$ cat config.mk
export PLATFORM = ihp-sg13g2
export DESIGN_NAME = shift_add_multiplier_flat
export DESIGN_NICKNAME = d
export VERILOG_FILES = /design/src/rtl/shift_add_multiplier_if.sv /design/src/rtl/shift_add_multiplier.sv /design/src/flat_wrapper.sv
export SDC_FILE = /design/constraint.sdc
export NUM_CORES = 1
export LEC_CHECK = 0
export BUFFER_PORTS_ARGS = -buffer_cell sg13g2_buf_2
export CAP_MARGIN = 10
export CORE_MARGIN = 20
export CORE_UTILIZATION = 24
export CTS_CLUSTER_DIAMETER = 60
export CTS_CLUSTER_SIZE = 5
export DETAILED_ROUTE_END_ITERATION = 8
export GPL_TIMING_DRIVEN = 0
export HOLD_SLACK_MARGIN = 0.06
export SYNTH_ARGS = -nofsm -noshare
export SYNTH_HDL_FRONTEND = slang
export SYNTH_SLANG_ARGS = --single-unit
$ cat constraint.sdc
create_clock -name clk -period 3.7 [get_ports clk]
set_input_delay 0.185 -clock clk [delete_from_list [all_inputs] [get_ports clk]]
set_output_delay 0.185 -clock clk [all_outputs]
set_load 0.01 [all_outputs]
$ cat src/rtl/shift_add_multiplier_if.sv
// Operand-entry and result bus for the shift-and-add multiplier.
interface shift_add_multiplier_if;
   logic        start;
   logic        toggle;
   logic        push;
   logic [15:0] user_input;
   logic [31:0] product;
   logic        valid;
   logic        busy;

   modport master (
      output start, toggle, push, user_input,
      input  product, valid, busy
   );

   modport slave (
      input  start, toggle, push, user_input,
      output product, valid, busy
   );
endinterface

$ cat src/rtl/shift_add_multiplier.sv
// Sequential 16x16 unsigned shift-and-add multiplier with an 8-digit
// multiplexed hex display of the product.
module shift_add_multiplier #(
   parameter int unsigned REFRESH_BITS = 17
) (
   input  logic                   clk,
   input  logic                   rst_n,
   shift_add_multiplier_if.slave  bus,
   output logic [6:0]             seg,
   output logic [7:0]             an
);

   localparam int unsigned OP_W   = 16;
   localparam int unsigned PROD_W = 32;
   localparam int unsigned CNT_W  = 4;
   localparam int unsigned DIG_W  = 3;

   localparam logic [0:0] IDLE     = 1'b0;
   localparam logic [0:0] MULTIPLY = 1'b1;

   localparam logic [CNT_W-1:0] LAST_ITER = CNT_W'(15);

   logic [0:0]        state_q, state_d;
   logic [OP_W-1:0]   mcand_q, mplier_q;
   logic [OP_W-1:0]   m_q, m_d;
   // Working register {acc, q}; the carry exists only inside sum_c because
   // the shift always moves it into acc[15] in the same cycle.
   logic [PROD_W-1:0] work_q, work_d;
   logic [CNT_W-1:0]  count_q, count_d;
   logic [PROD_W-1:0] product_q, product_d;
   logic              valid_q, valid_d;
   logic              busy_q, busy_d;
   logic [OP_W:0]     sum_c;

   logic [REFRESH_BITS-1:0] refresh_q;
   logic [DIG_W-1:0]        digit_c;
   logic [3:0]              nibble_c;
   logic [6:0]              glyph_c;
   logic [6:0]              seg_q;
   logic [7:0]              an_q;

   assign bus.product = product_q;
   assign bus.valid   = valid_q;
   assign bus.busy    = busy_q;
   assign seg         = seg_q;
   assign an          = an_q;

   // Operand registers; pushes are honoured in every state.
   always_ff @(posedge clk or negedge rst_n) begin
      if (!rst_n) begin
         mcand_q  <= '0;
         mplier_q <= '0;
      end else if (bus.push) begin
         if (bus.toggle) mplier_q <= bus.user_input;
         else            mcand_q  <= bus.user_input;
      end
   end

   // Multiplier state and datapath registers.
   always_ff @(posedge clk or negedge rst_n) begin
      if (!rst_n) begin
         state_q   <= IDLE;
         m_q       <= '0;
         work_q    <= '0;
         count_q   <= '0;
         product_q <= '0;
         valid_q   <= 1'b0;
         busy_q    <= 1'b0;
      end else begin
         state_q   <= state_d;
         m_q       <= m_d;
         work_q    <= work_d;
         count_q   <= count_d;
         product_q <= product_d;
         valid_q   <= valid_d;
         busy_q    <= busy_d;
      end
   end

   // Next-state logic: start/fast-path in IDLE, one add-and-shift per cycle in MULTIPLY.
   always_comb begin
      state_d   = state_q;
      m_d       = m_q;
      work_d    = work_q;
      count_d   = count_q;
      product_d = product_q;
      valid_d   = 1'b0;
      sum_c     = {1'b0, work_q[PROD_W-1:OP_W]} + (work_q[0] ? {1'b0, m_q} : (OP_W+1)'(0));

      case (state_q)
         IDLE: begin
            if (bus.start) begin
               if ((mcand_q == '0) || (mplier_q == '0)) begin
                  product_d = '0;
                  valid_d   = 1'b1;
               end else begin
                  m_d     = mcand_q;
                  work_d  = {OP_W'(0), mplier_q};
                  count_d = '0;
                  state_d = MULTIPLY;
               end
            end
         end
         MULTIPLY: begin
            work_d  = {sum_c, work_q[OP_W-1:1]};
            count_d = count_q + CNT_W'(1);
            if (count_q == LAST_ITER) begin
               product_d = work_d;
               valid_d   = 1'b1;
               state_d   = IDLE;
            end
         end
         default: state_d = IDLE;
      endcase

      busy_d = (state_d == MULTIPLY);
   end

   // Digit select and hex glyph lookup for the current refresh slot.
   always_comb begin
      digit_c  = refresh_q[REFRESH_BITS-1 -: DIG_W];
      nibble_c = product_q[{digit_c, 2'b00} +: 4];
      case (nibble_c)
         4'h0:    glyph_c = 7'b1000000;
         4'h1:    glyph_c = 7'b1111001;
         4'h2:    glyph_c = 7'b0100100;
         4'h3:    glyph_c = 7'b0110000;
         4'h4:    glyph_c = 7'b0011001;
         4'h5:    glyph_c = 7'b0010010;
         4'h6:    glyph_c = 7'b0000010;
         4'h7:    glyph_c = 7'b1111000;
         4'h8:    glyph_c = 7'b0000000;
         4'h9:    glyph_c = 7'b0010000;
         4'hA:    glyph_c = 7'b0001000;
         4'hB:    glyph_c = 7'b0000011;
         4'hC:    glyph_c = 7'b1000110;
         4'hD:    glyph_c = 7'b0100001;
         4'hE:    glyph_c = 7'b0000110;
         default: glyph_c = 7'b0001110;
      endcase
   end

   // Free-running refresh counter and registered display drive.
   always_ff @(posedge clk or negedge rst_n) begin
      if (!rst_n) begin
         refresh_q <= '0;
         an_q      <= 8'b1111_1110;
         seg_q     <= 7'b1000000;
      end else begin
         refresh_q <= refresh_q + REFRESH_BITS'(1);
         an_q      <= ~(8'(1) << digit_c);
         seg_q     <= glyph_c;
      end
   end

endmodule

$ cat src/flat_wrapper.sv
// flat-port wrapper written by rule: the top's interface ports become plain ports
module shift_add_multiplier_flat 
#(
   parameter int unsigned REFRESH_BITS = 17
)
  (clk, rst_n, seg, an, bus_start, bus_toggle, bus_push, bus_user_input, bus_product, bus_valid, bus_busy);
  shift_add_multiplier_if bus_i ();
  input  logic clk;
  input  logic rst_n;
  output logic [6:0] seg;
  output logic [7:0] an;
  input wire logic [$bits(bus_i.start)-1:0] bus_start;
  input wire logic [$bits(bus_i.toggle)-1:0] bus_toggle;
  input wire logic [$bits(bus_i.push)-1:0] bus_push;
  input wire logic [$bits(bus_i.user_input)-1:0] bus_user_input;
  output wire logic [$bits(bus_i.product)-1:0] bus_product;
  output wire logic [$bits(bus_i.valid)-1:0] bus_valid;
  output wire logic [$bits(bus_i.busy)-1:0] bus_busy;
  assign bus_i.start = bus_start;
  assign bus_i.toggle = bus_toggle;
  assign bus_i.push = bus_push;
  assign bus_i.user_input = bus_user_input;
  assign bus_product = bus_i.product;
  assign bus_valid = bus_i.valid;
  assign bus_busy = bus_i.busy;
  shift_add_multiplier #(.REFRESH_BITS(REFRESH_BITS)) u_core (.clk(clk), .rst_n(rst_n), .bus(bus_i), .seg(seg), .an(an));
endmodule
==> impl_metrics.tcl, run 1 <==
set metrics [dict create \
    status "finished with violations" \
    initial_core_util 0.245 \
    yosys_warnings 1 \
    worstMarginPinSlew_ns 0.301 \
    dpl.hpwl_um 22500 \
    worstSetupPathType "flip-flop to flip-flop" \
    hold_class "primary input to flip-flop" \
    finClkSkew_ns 0.0143 \
    nWellTaps 0 \
    period_needed_ns 2.12 \
    cp-start-kind "flip-flop" \
    rsz0062_at_grt "false" \
    max-vdd-ir-drop_uv 4310 \
    cts_buffers 49 \
    drv_fanout 1 \
    nets 955 \
    synth-seq-cells 150 \
    cts.sinks 150 \
    gp_congestion 0.494 \
    grt_max_degree 17 \
    port_buffers 69 \
    die_area_um2 77700 \
    final_cell_mix "dfrbpq_1 (150), buf_1 (97), nand2_1 (93), o21ai_1 (84), buf_2 (74)" \
    violations "fanout limit" \
    wl_um 28700 \
    synth.avg_cell_area_um2 18.5 \
    core-area_um2 55900 \
    synth_top_area_cell "dfrbpq_1" \
    cts_buffer_depth 3 \
    antenna_cells 0 \
    required_ns 3.94 \
    grt_pass1_vias 6176 \
    grt_pass1_wl_um 43900 \
    fp.dieW_um 279 \
    drtIter0Drc 354 \
    critPathCaptureType "flip-flop" \
    synth_ff_type "dfrbpq_1" \
    clk_pin_slew_ns 0.03 \
    synth.yosys.seq_area_share 0.537 \
    finalHoldViolCount 0 \
    vias 5915 \
    syn-num-nets 760 \
    fmax_mhz 473 \
    power_leakage_uw 2.58 \
    cp_max_fo 8 \
    multi_input_area_um2 5600 \
    antenna_found_initial 0 \
    drive_gt1_frac 0.155 \
    grt.overflow.total 0 \
    firstDrtPassIters 4 \
    post-route-period-util 0.572 \
    via_per_inst 6.28 \
    ant_nets 0 \
    synthTopCellsByArea "dfrbpq_1 (54%), mux2_1 (7.7%), o21ai_1 (5.6%)" \
    netlist_instances 739 \
    fp-row-count 62 \
    root_buffer "buf_8" \
    htree_levels 5 \
    die_y_um 279 \
    synth_top_area_frac 0.537 \
    power_density_nw_per_um2 404 \
    setup-tns-final_ns 0 \
    maxCapViolCount 0 \
    tritoncts "built" \
    final_common_cell "dfrbpq_1" \
    seq_area_um2 7350 \
    track_usage 0.0494 \
    final_max_slew_viol_count 0 \
    syn_area_um2 13700 \
    cts_setup_buffers 0 \
    clock_latency_ns 0.37 \
    drc 0 \
    worst_hold_slack_ns 0.200 \
    ios 70 \
    fill_cells 3626 \
    power.total_uw 6690 \
    setup_violations 0 \
    arrival_ns 2.36 \
    ys_types 36 \
    syn_to_final_growth_pct 21.0 \
    wl_per_cell_um 30.5 \
    max-slew-margin-rel 0.880 \
]
[final cells by class]
class                           count  share of cell area
Multi-Input combinational cell    500               0.338
Clock buffer                       49              0.0909
Clock inverter                     10             0.00329
Inverter                           34              0.0113
Buffer                             55              0.0332
Timing Repair Buffer              144              0.0795
Sequential cell                   150               0.444
[cells in the mapped netlist (4+ instances only)]
library cell  number
nor2_1            28
mux2_1            58
a21oi_1           37
inv_1             33
buf_8              6
nor3_1            10
nand2b_1           7
dfrbpq_1         150
xnor2_1           28
buf_1             38
mux4_1             8
a22oi_1            7
nand3_1           21
buf_4              6
xor2_1            17
nand2_1           93
a221oi_1           6
buf_2              5
and3_1            15
nor2b_1            4
a21o_1            13
and2_1            31
o21ai_1           84
nor4_1            10
[cells by family after synthesis]
kind of cell              Yosys count  synth area share
AOI/OAI and AO/OA                 149             0.106
xor gates and xnor gates           45            0.0477
buffers and inverters              89            0.0538
DFF                               150             0.537
muxes                              67             0.101
and+or+nand+nor                   239             0.154
[layer usage]
layer   wire length (um)  track usage  up-vias
Metal1                 -            -     3068
Metal2             14200        0.113     2742
Metal3             14000       0.0867       98
Metal4               426            0        7
Metal5                69            0        -
[power by group]
part	internal, uW	switching [uW]	total [uW]
Combinational	753	924	1680
Sequential	2890	255	3140
Clock	1290	580	1870
[stage by stage]
step	utilization	area, um^2	setup WS, ns	instances
after floorplan	-	13700	2.11	739
after global placement	0.256	14300	1.41	808
after detailed placement	0.264	14700	1.61	867
after CTS	0.296	16600	1.61	942
after global routing	0.296	16600	1.30	942
final	0.296	16600	1.58	942
[worst paths after layout]
path	slack, ns	from	end	cells past startpoint
min in group asynchronous	0.26	rst_n	u_core.mplier_q[7]$_DFFE_PN0P_	2
hold reg to reg	0.28	u_core.refresh_q[5]$_DFF_PN0_	u_core.refresh_q[5]$_DFF_PN0_	1
setup / recovery	1.58	u_core.work_q[0]$_DFFE_PN0P_	u_core.bus.product[29]$_DFFE_PN0P_	13
setup reg to reg	1.58	u_core.work_q[0]$_DFFE_PN0P_	u_core.bus.product[29]$_DFFE_PN0P_	13
max in group asynchronous	2.62	rst_n	u_core.mcand_q[6]$_DFFE_PN0P_	5
hold / removal	0.20	bus_start	u_core.count_q[1]$_DFFE_PN0P_	5
[worst max-delay path, stage by stage, from the launching register on]
cell and delay [ns]:
dfrbpq_1 0.19, buf_8 0.08, buf_1 0.17, buf_8 0.13, buf_1 0.17, a21oi_1 0.07, nor3_1 0.18, nand4_1 0.17
o21ai_1 0.26, a221oi_1 0.13, buf_4 0.12, o21ai_1 0.09, nand3_1 0.13, o21ai_1 0.10
[flip-flops by register name, indices dropped and copies added, names as in the netlist]
signal / count
u_core.work_q: 32
u_core.bus.valid: 1
u_core.bus.product: 32
u_core.count_q: 4
u_core.refresh_q: 17
u_core.mplier_q: 16
u_core.state_q: 1
u_core.m_q: 16
u_core.seg: 7
u_core.an: 8
u_core.mcand_q: 16
[repair_timing]
action,CTS,global route
gates resized for setup,0,0
hold endpoints to repair,32,0
hold buffers,16,0
Power figures use the tool's default switching activity.
==> run 2: changes to the inputs <==
Clock period 3.7 ns to 2.1 ns, I/O delays scaled along.
==> run 2 against run 1 <==
Effect of this change:
- the flow still finishes with violations (fanout limit)
- register-to-register slack worse by 1.4 ns
- routed wire length is 0.16% higher
- cell count is 0.11% higher
- worst hold slack worse by 0.076 ns
- via count is 0.63% higher
- total power is 76% higher
- non-clock buffer count is 1 higher
- setup slack worse by 1.4 ns
- clock power is 76% higher
- flip-flop and latch count stayed put
- global-route usage stayed put
- clock skew hardly changed
==> impl_metrics.tcl, run 2 (synthesis results as in run 1) <==
set metrics [dict create \
    finClkSkew_ns 0.0144 \
    wl_per_cell_um 30.5 \
    antenna_cells 0 \
    period_needed_ns 1.90 \
    required_ns 2.35 \
    setup_violations 0 \
    critPathCaptureType "flip-flop" \
    fmax_mhz 527 \
    grt.busiest_layer "Metal2" \
    worstMarginPinSlew_ns 0.303 \
    grt_max_degree 17 \
    hold_class "primary input to flip-flop" \
    cp-start-kind "flip-flop" \
    via_per_inst 6.31 \
    power_leakage_uw 2.57 \
    worst_path_max_delay_cell "a221oi_1" \
    ios 70 \
    nWellTaps 0 \
    seq_area_um2 7350 \
    die_area_um2 77700 \
    antenna_found_initial 0 \
    cp_max_fo 8 \
    wl_um 28700 \
    dpl.hpwl_um 22500 \
    cts.sinks 150 \
    drtIter0Drc 339 \
    htree_levels 5 \
    post-route-period-util 0.903 \
    max-vdd-ir-drop_uv 7560 \
    cp_top_family "compound AO/OA/AOI/OAI gates" \
    arrival_ns 2.14 \
    status "finished with violations" \
    tritoncts "built" \
    fp.dieW_um 279 \
    violations "fanout limit" \
    min_path_cells 5 \
    port_buffers 69 \
    vias 5952 \
    gr-usage-metal2 0.113 \
    use_metal4 0 \
    fill_cells 3624 \
    worstSetupPathType "flip-flop to flip-flop" \
    maxCapViolCount 0 \
    multi_input_area_um2 5600 \
    drv_fanout 1 \
    syn_to_final_growth_pct 21.2 \
    r2r_setup_slack_ns 0.20 \
    reg2regPathDepth 12 \
    clock_latency_ns 0.38 \
    cts_buffers 49 \
    initial_core_util 0.245 \
    cp_num_cells 12 \
    grt_pass1_vias 6176 \
    clk_pin_slew_ns 0.03 \
    firstDrtPassIters 4 \
    track_usage 0.0494 \
    finalHoldViolCount 0 \
    drive_gt1_frac 0.162 \
    die_y_um 279 \
    final_cell_mix "dfrbpq_1 (150), nand2_1 (93), buf_1 (92), o21ai_1 (84), buf_2 (80)" \
    core-area_um2 55900 \
    final_max_slew_viol_count 0 \
    grt.overflow.total 0 \
    grt_pass1_wl_um 43900 \
    rsz0062_at_grt "false" \
    max-slew-margin-rel 0.879 \
    path_cells "buf_8 > buf_2 > inv_2 > a221oi_1 > buf_8 > nand3b_1 > a21oi_1 > o21ai_1 > and4_1 > o21ai_1 > or4_1 > nand3_1" \
    crit_path_max_incr_delay_ns 0.21 \
    nets 956 \
    globalRoutemetal3Util 0.0867 \
    ant_nets 0 \
    drc 0 \
    final_common_cell "dfrbpq_1" \
    power_density_nw_per_um2 712 \
    setup-tns-final_ns 0 \
    fp-row-count 62 \
    gp_congestion 0.494 \
    root_buffer "buf_8" \
    power.total_uw 11800 \
    cts_buffer_depth 3 \
    cp.buffers_inverters 4 \
]
run 2: layer usage:
metal   vias to the layer above  wire (um)
Metal5                        -         28
Metal3                      115      14000
Metal1                     3073          -
Metal2                     2759      14100
Metal4                        5        604
run 2: where the power goes:
group | switching (uW) | internal (uW)
sequential | 452 | 5090
clock | 1020 | 2270
combinational | 1630 | 1340
total | 3100 | 8700
run 2: worst paths after layout:
kind | endpoint | from
worst max register to register | u_core.bus.product[30]$_DFFE_PN0P_ | u_core.work_q[0]$_DFFE_PN0P_
worst min-delay path | u_core.count_q[0]$_DFFE_PN0P_ | bus_start
worst min register to register | u_core.refresh_q[5]$_DFF_PN0_ | u_core.refresh_q[5]$_DFF_PN0_
worst max-delay path | u_core.bus.product[30]$_DFFE_PN0P_ | u_core.work_q[0]$_DFFE_PN0P_
max in group asynchronous | u_core.mcand_q[6]$_DFFE_PN0P_ | rst_n
min in group asynchronous | u_core.mplier_q[7]$_DFFE_PN0P_ | rst_n
run 2: timing repair:
item,CTS,global route
endpoints found under the hold margin,32,0
hold buffers,16,0
setup buffers,0,2
endpoints found under the setup margin,0,25
gates resized for setup,0,6
run 2: worst register-to-register path, delay by kind of cell (launching register included):
kind,cells,stage delay [ns]
AND/OR/NAND/NOR,4,0.47
buffers and inverters,4,0.42
AO/OA/AOI/OAI,4,0.70
flip-flops,1,0.19
run 2: layout make-up:
cell class                 count  share of cell area
multi-input combinational    500               0.338
clock buffer                  49              0.0907
timing repair buffer         146              0.0809
inverter                      34              0.0113
clock inverter                10             0.00328
sequential                   150               0.443
buffer                        54              0.0327
run 2: through the flow:
step | hold slack [ns] | instances | worst slack, ns | util | cell area [um^2]
6_report | 0.125 | 943 | 0.203 | 0.297 | 16600
4_1_cts | 0.0831 | 942 | 0.0132 | 0.296 | 16600
2_1_floorplan | 0.202 | 739 | 0.515 | - | 13700
3_5_place_dp | 0.267 | 867 | 0.0128 | 0.264 | 14700
5_1_grt | 0.130 | 943 | 0.0391 | 0.297 | 16600
3_3_place_gp | 0.267 | 808 | -0.115 | 0.256 | 14300
==> run 3: changes to the inputs <==
Settings changed: BUFFER_PORTS_ARGS -buffer_cell sg13g2_buf_2 to -buffer_cell sg13g2_buf_4.
Clock period 2.1 ns to 1.7 ns, I/O delays scaled along.
==> run 3 against run 2 <==
Effect of this change:
- cell count up 3.3%
- highest routed layer is now Metal4
- the run ends with fanout limit, setup timing unresolved
- flip-flop and latch count stayed put
- sequential power is 25% higher
- worst hold slack worse by 0.027 ns
- critical path depth rose by 1
- critical endpoint is now u_core.bus.product[27]$_DFFE_PN0P_
- clock power increased by 23%
- global-route usage increased by 0.13 points
==> impl_metrics.tcl, run 3 (synthesis results as in run 1) <==
set metrics [dict create \
    violations "fanout limit, setup timing" \
    power_density_nw_per_um2 863 \
    grt_pass1_wl_um 45300 \
    grt_pass1_vias 6357 \
    core-area_um2 55900 \
    drive_gt1_frac 0.207 \
    max-vdd-ir-drop_uv 11100 \
    ios 70 \
    min_path_cells 5 \
    gr-usage-metal2 0.117 \
    fp-row-count 62 \
    critPathCaptureType "flip-flop" \
    track_usage 0.0508 \
    path_cells "buf_8 > o21ai_1 > a221oi_1 > buf_8 > and2_1 > a21oi_2 > o21ai_1 > buf_2 > buf_1 > xor2_1 > and3_1 > o21ai_1 > o21ai_1" \
    fmax_mhz 576 \
    final_common_cell "dfrbpq_1" \
    r2r_start "u_core.m_q[4]$_DFFE_PN0P_" \
    die_y_um 279 \
    clkPwrFrac 0.268 \
    hold_class "primary input to flip-flop" \
    die_area_um2 77700 \
    wl_per_cell_um 30.5 \
    setup_violations 5 \
    use_metal4 0 \
    finalHoldViolCount 0 \
    via_per_inst 6.29 \
    grt_max_degree 17 \
    antenna_cells 0 \
    period_needed_ns 1.74 \
    pwr-share-comb 0.274 \
    clock_latency_ns 0.38 \
    worstMarginPinSlew_ns 0.260 \
    dpl.hpwl_um 22800 \
    drv_fanout 1 \
    clk_pin_slew_ns 0.03 \
    vias 6123 \
    finClkSkew_ns 0.0109 \
    cts_buffers 49 \
    finalInstanceArea_um2 17500 \
    utilization 0.312 \
    fin_cells 974 \
    setup-tns-final_ns -0.0886 \
    reg2regPathDepth 13 \
    drc 0 \
    nWellTaps 0 \
    cts_buffer_depth 3 \
    arrival_ns 1.98 \
    switchingPower_uw 3950 \
    syn_to_final_growth_pct 27.7 \
    grt.busiest_layer "Metal2" \
    ant_nets 0 \
    gp_congestion 0.494 \
    min_to "u_core.count_q[1]$_DFFE_PN0P_" \
    max-slew-margin-rel 0.896 \
    p_seq_frac 0.458 \
    switching_share 0.262 \
    power_leakage_uw 2.54 \
    r2r_end "u_core.bus.product[27]$_DFFE_PN0P_" \
    post-route-period-util 1.02 \
    hp-start "bus_start" \
    nets 987 \
    place_area_um2 15100 \
    cp_max_fo 7 \
    maxCapViolCount 0 \
    crit_path_max_incr_delay_ns 0.18 \
    rsz0062_at_grt "true" \
    antenna_found_initial 0 \
    required_ns 1.94 \
    cts.sinks 150 \
    tritoncts "built" \
    status "finished with violations" \
    fp.dieW_um 279 \
    final_max_slew_viol_count 0 \
    layout_setup_ws_ns -0.0373 \
    grt.overflow.total 0 \
    initial_core_util 0.245 \
    dp.cells 868 \
    internal_power_uw 11100 \
    worst_path_max_delay_cell "dfrbpq_1" \
    final_cell_mix "dfrbpq_1 (138), buf_1 (110), nand2_1 (91), o21ai_1 (84), buf_4 (78)" \
    drtIter0Drc 278 \
    wl_um 29700 \
    cp_common_cell "o21ai_1" \
    fill_cells 3581 \
    r2r_setup_slack_ns -0.04 \
    root_buffer "buf_8" \
    htree_levels 5 \
    cp-start-kind "flip-flop" \
    port_buffers 69 \
    globalRoutemetal3Util 0.0885 \
    worstSetupPathType "flip-flop to flip-flop" \
    firstDrtPassIters 4 \
]
-- run 3: cell count changes in the layout (fill, tap and decap cells not counted), moves of 3 or more --
cell	previous run	this run
buf_4	6	78
buf_1	92	110
dfrbpq_2	0	12
buf_8	39	42
nor2_2	0	4
dfrbpq_1	150	138
nor4_2	3	9
a21oi_1	37	30
a21oi_2	2	9
buf_2	80	17
nor4_1	10	4
nor2_1	28	24
-- run 3: layout make-up --
type	count	area (um^2)	share of cell area
inverters	34	200	0.0114
flip-flops and latches	150	7370	0.422
multi-input cells	500	5740	0.328
clock buffers	49	1500	0.0861
clock inverters	10	54.4	0.00312
plain buffers	46	481	0.0275
repair buffers	185	2120	0.122
-- run 3: worst max-delay path by stage --
stage | cells after the start | slack [ns] | start | end
final | 13 | -0.04 | u_core.m_q[4]$_DFFE_PN0P_ | u_core.bus.product[27]$_DFFE_PN0P_
after global placement | 9 | -0.18 | u_core.refresh_q[14]$_DFF_PN0_ | u_core.seg[1]$_DFF_PN0_
after floorplan | 12 | 0.11 | u_core.work_q[20]$_DFFE_PN0P_ | u_core.bus.product[31]$_DFFE_PN0P_
after CTS | 12 | -0.0008 | u_core.work_q[17]$_DFFE_PN0P_ | u_core.bus.product[29]$_DFFE_PN0P_
after global routing | 13 | -0.15 | u_core.work_q[0]$_DFFE_PN0P_ | u_core.bus.product[27]$_DFFE_PN0P_
after detailed placement | 13 | -0.45 | u_core.work_q[0]$_DFFE_PN0P_ | u_core.bus.product[29]$_DFFE_PN0P_
-- run 3: metrics by stage --
| step | setup slack [ns] | hold WS, ns | power (uW) |
|---|---|---|---|
| after floorplan | 0.115 | 0.182 | 9130 |
| after global placement | -0.180 | 0.267 | 10500 |
| after detailed placement | -0.448 | 0.268 | 10700 |
| after CTS | -0.000822 | 0.0614 | 14900 |
| after global routing | -0.148 | 0.0954 | 15800 |
| final | -0.0373 | 0.0982 | 15100 |
-- run 3: layer usage --
metal	routed length [um]	share of wire
Metal4	648	0.022
Metal5	0	0
Metal3	14400	0.48
Metal2	14700	0.49
-- run 3: power groups by stage --
stage | combinational, uW | clock [uW] | sequential, uW
global route | 4550 | 4250 | 7010
finish | 4130 | 4050 | 6900
detailed placement | 3790 | 0 | 6900
CTS | 3960 | 4070 | 6890
floorplan | 2380 | 0 | 6750
global placement | 3590 | 0 | 6890
-- run 3: repair_timing --
| action | 4_1_cts | 5_1_grt |
|---|---|---|
| setup buffers | 14 | 26 |
| pin swaps | 16 | 38 |
| endpoints found under the setup margin | 53 | 61 |
| cloned | 0 | 0 |
| hold buffers | 16 | 0 |
| gates resized for setup | 34 | 38 |
| hold endpoints to repair | 32 | 0 |
-- run 3: critical path: cells and delay by family (launching register included) --
family	cells	cell delay, ns
xor gates and xnor gates	1	0.14
DFF	1	0.18
AOI/OAI and AO/OA	6	0.63
and+or+nand+nor	2	0.24
buffers and inverters	4	0.40
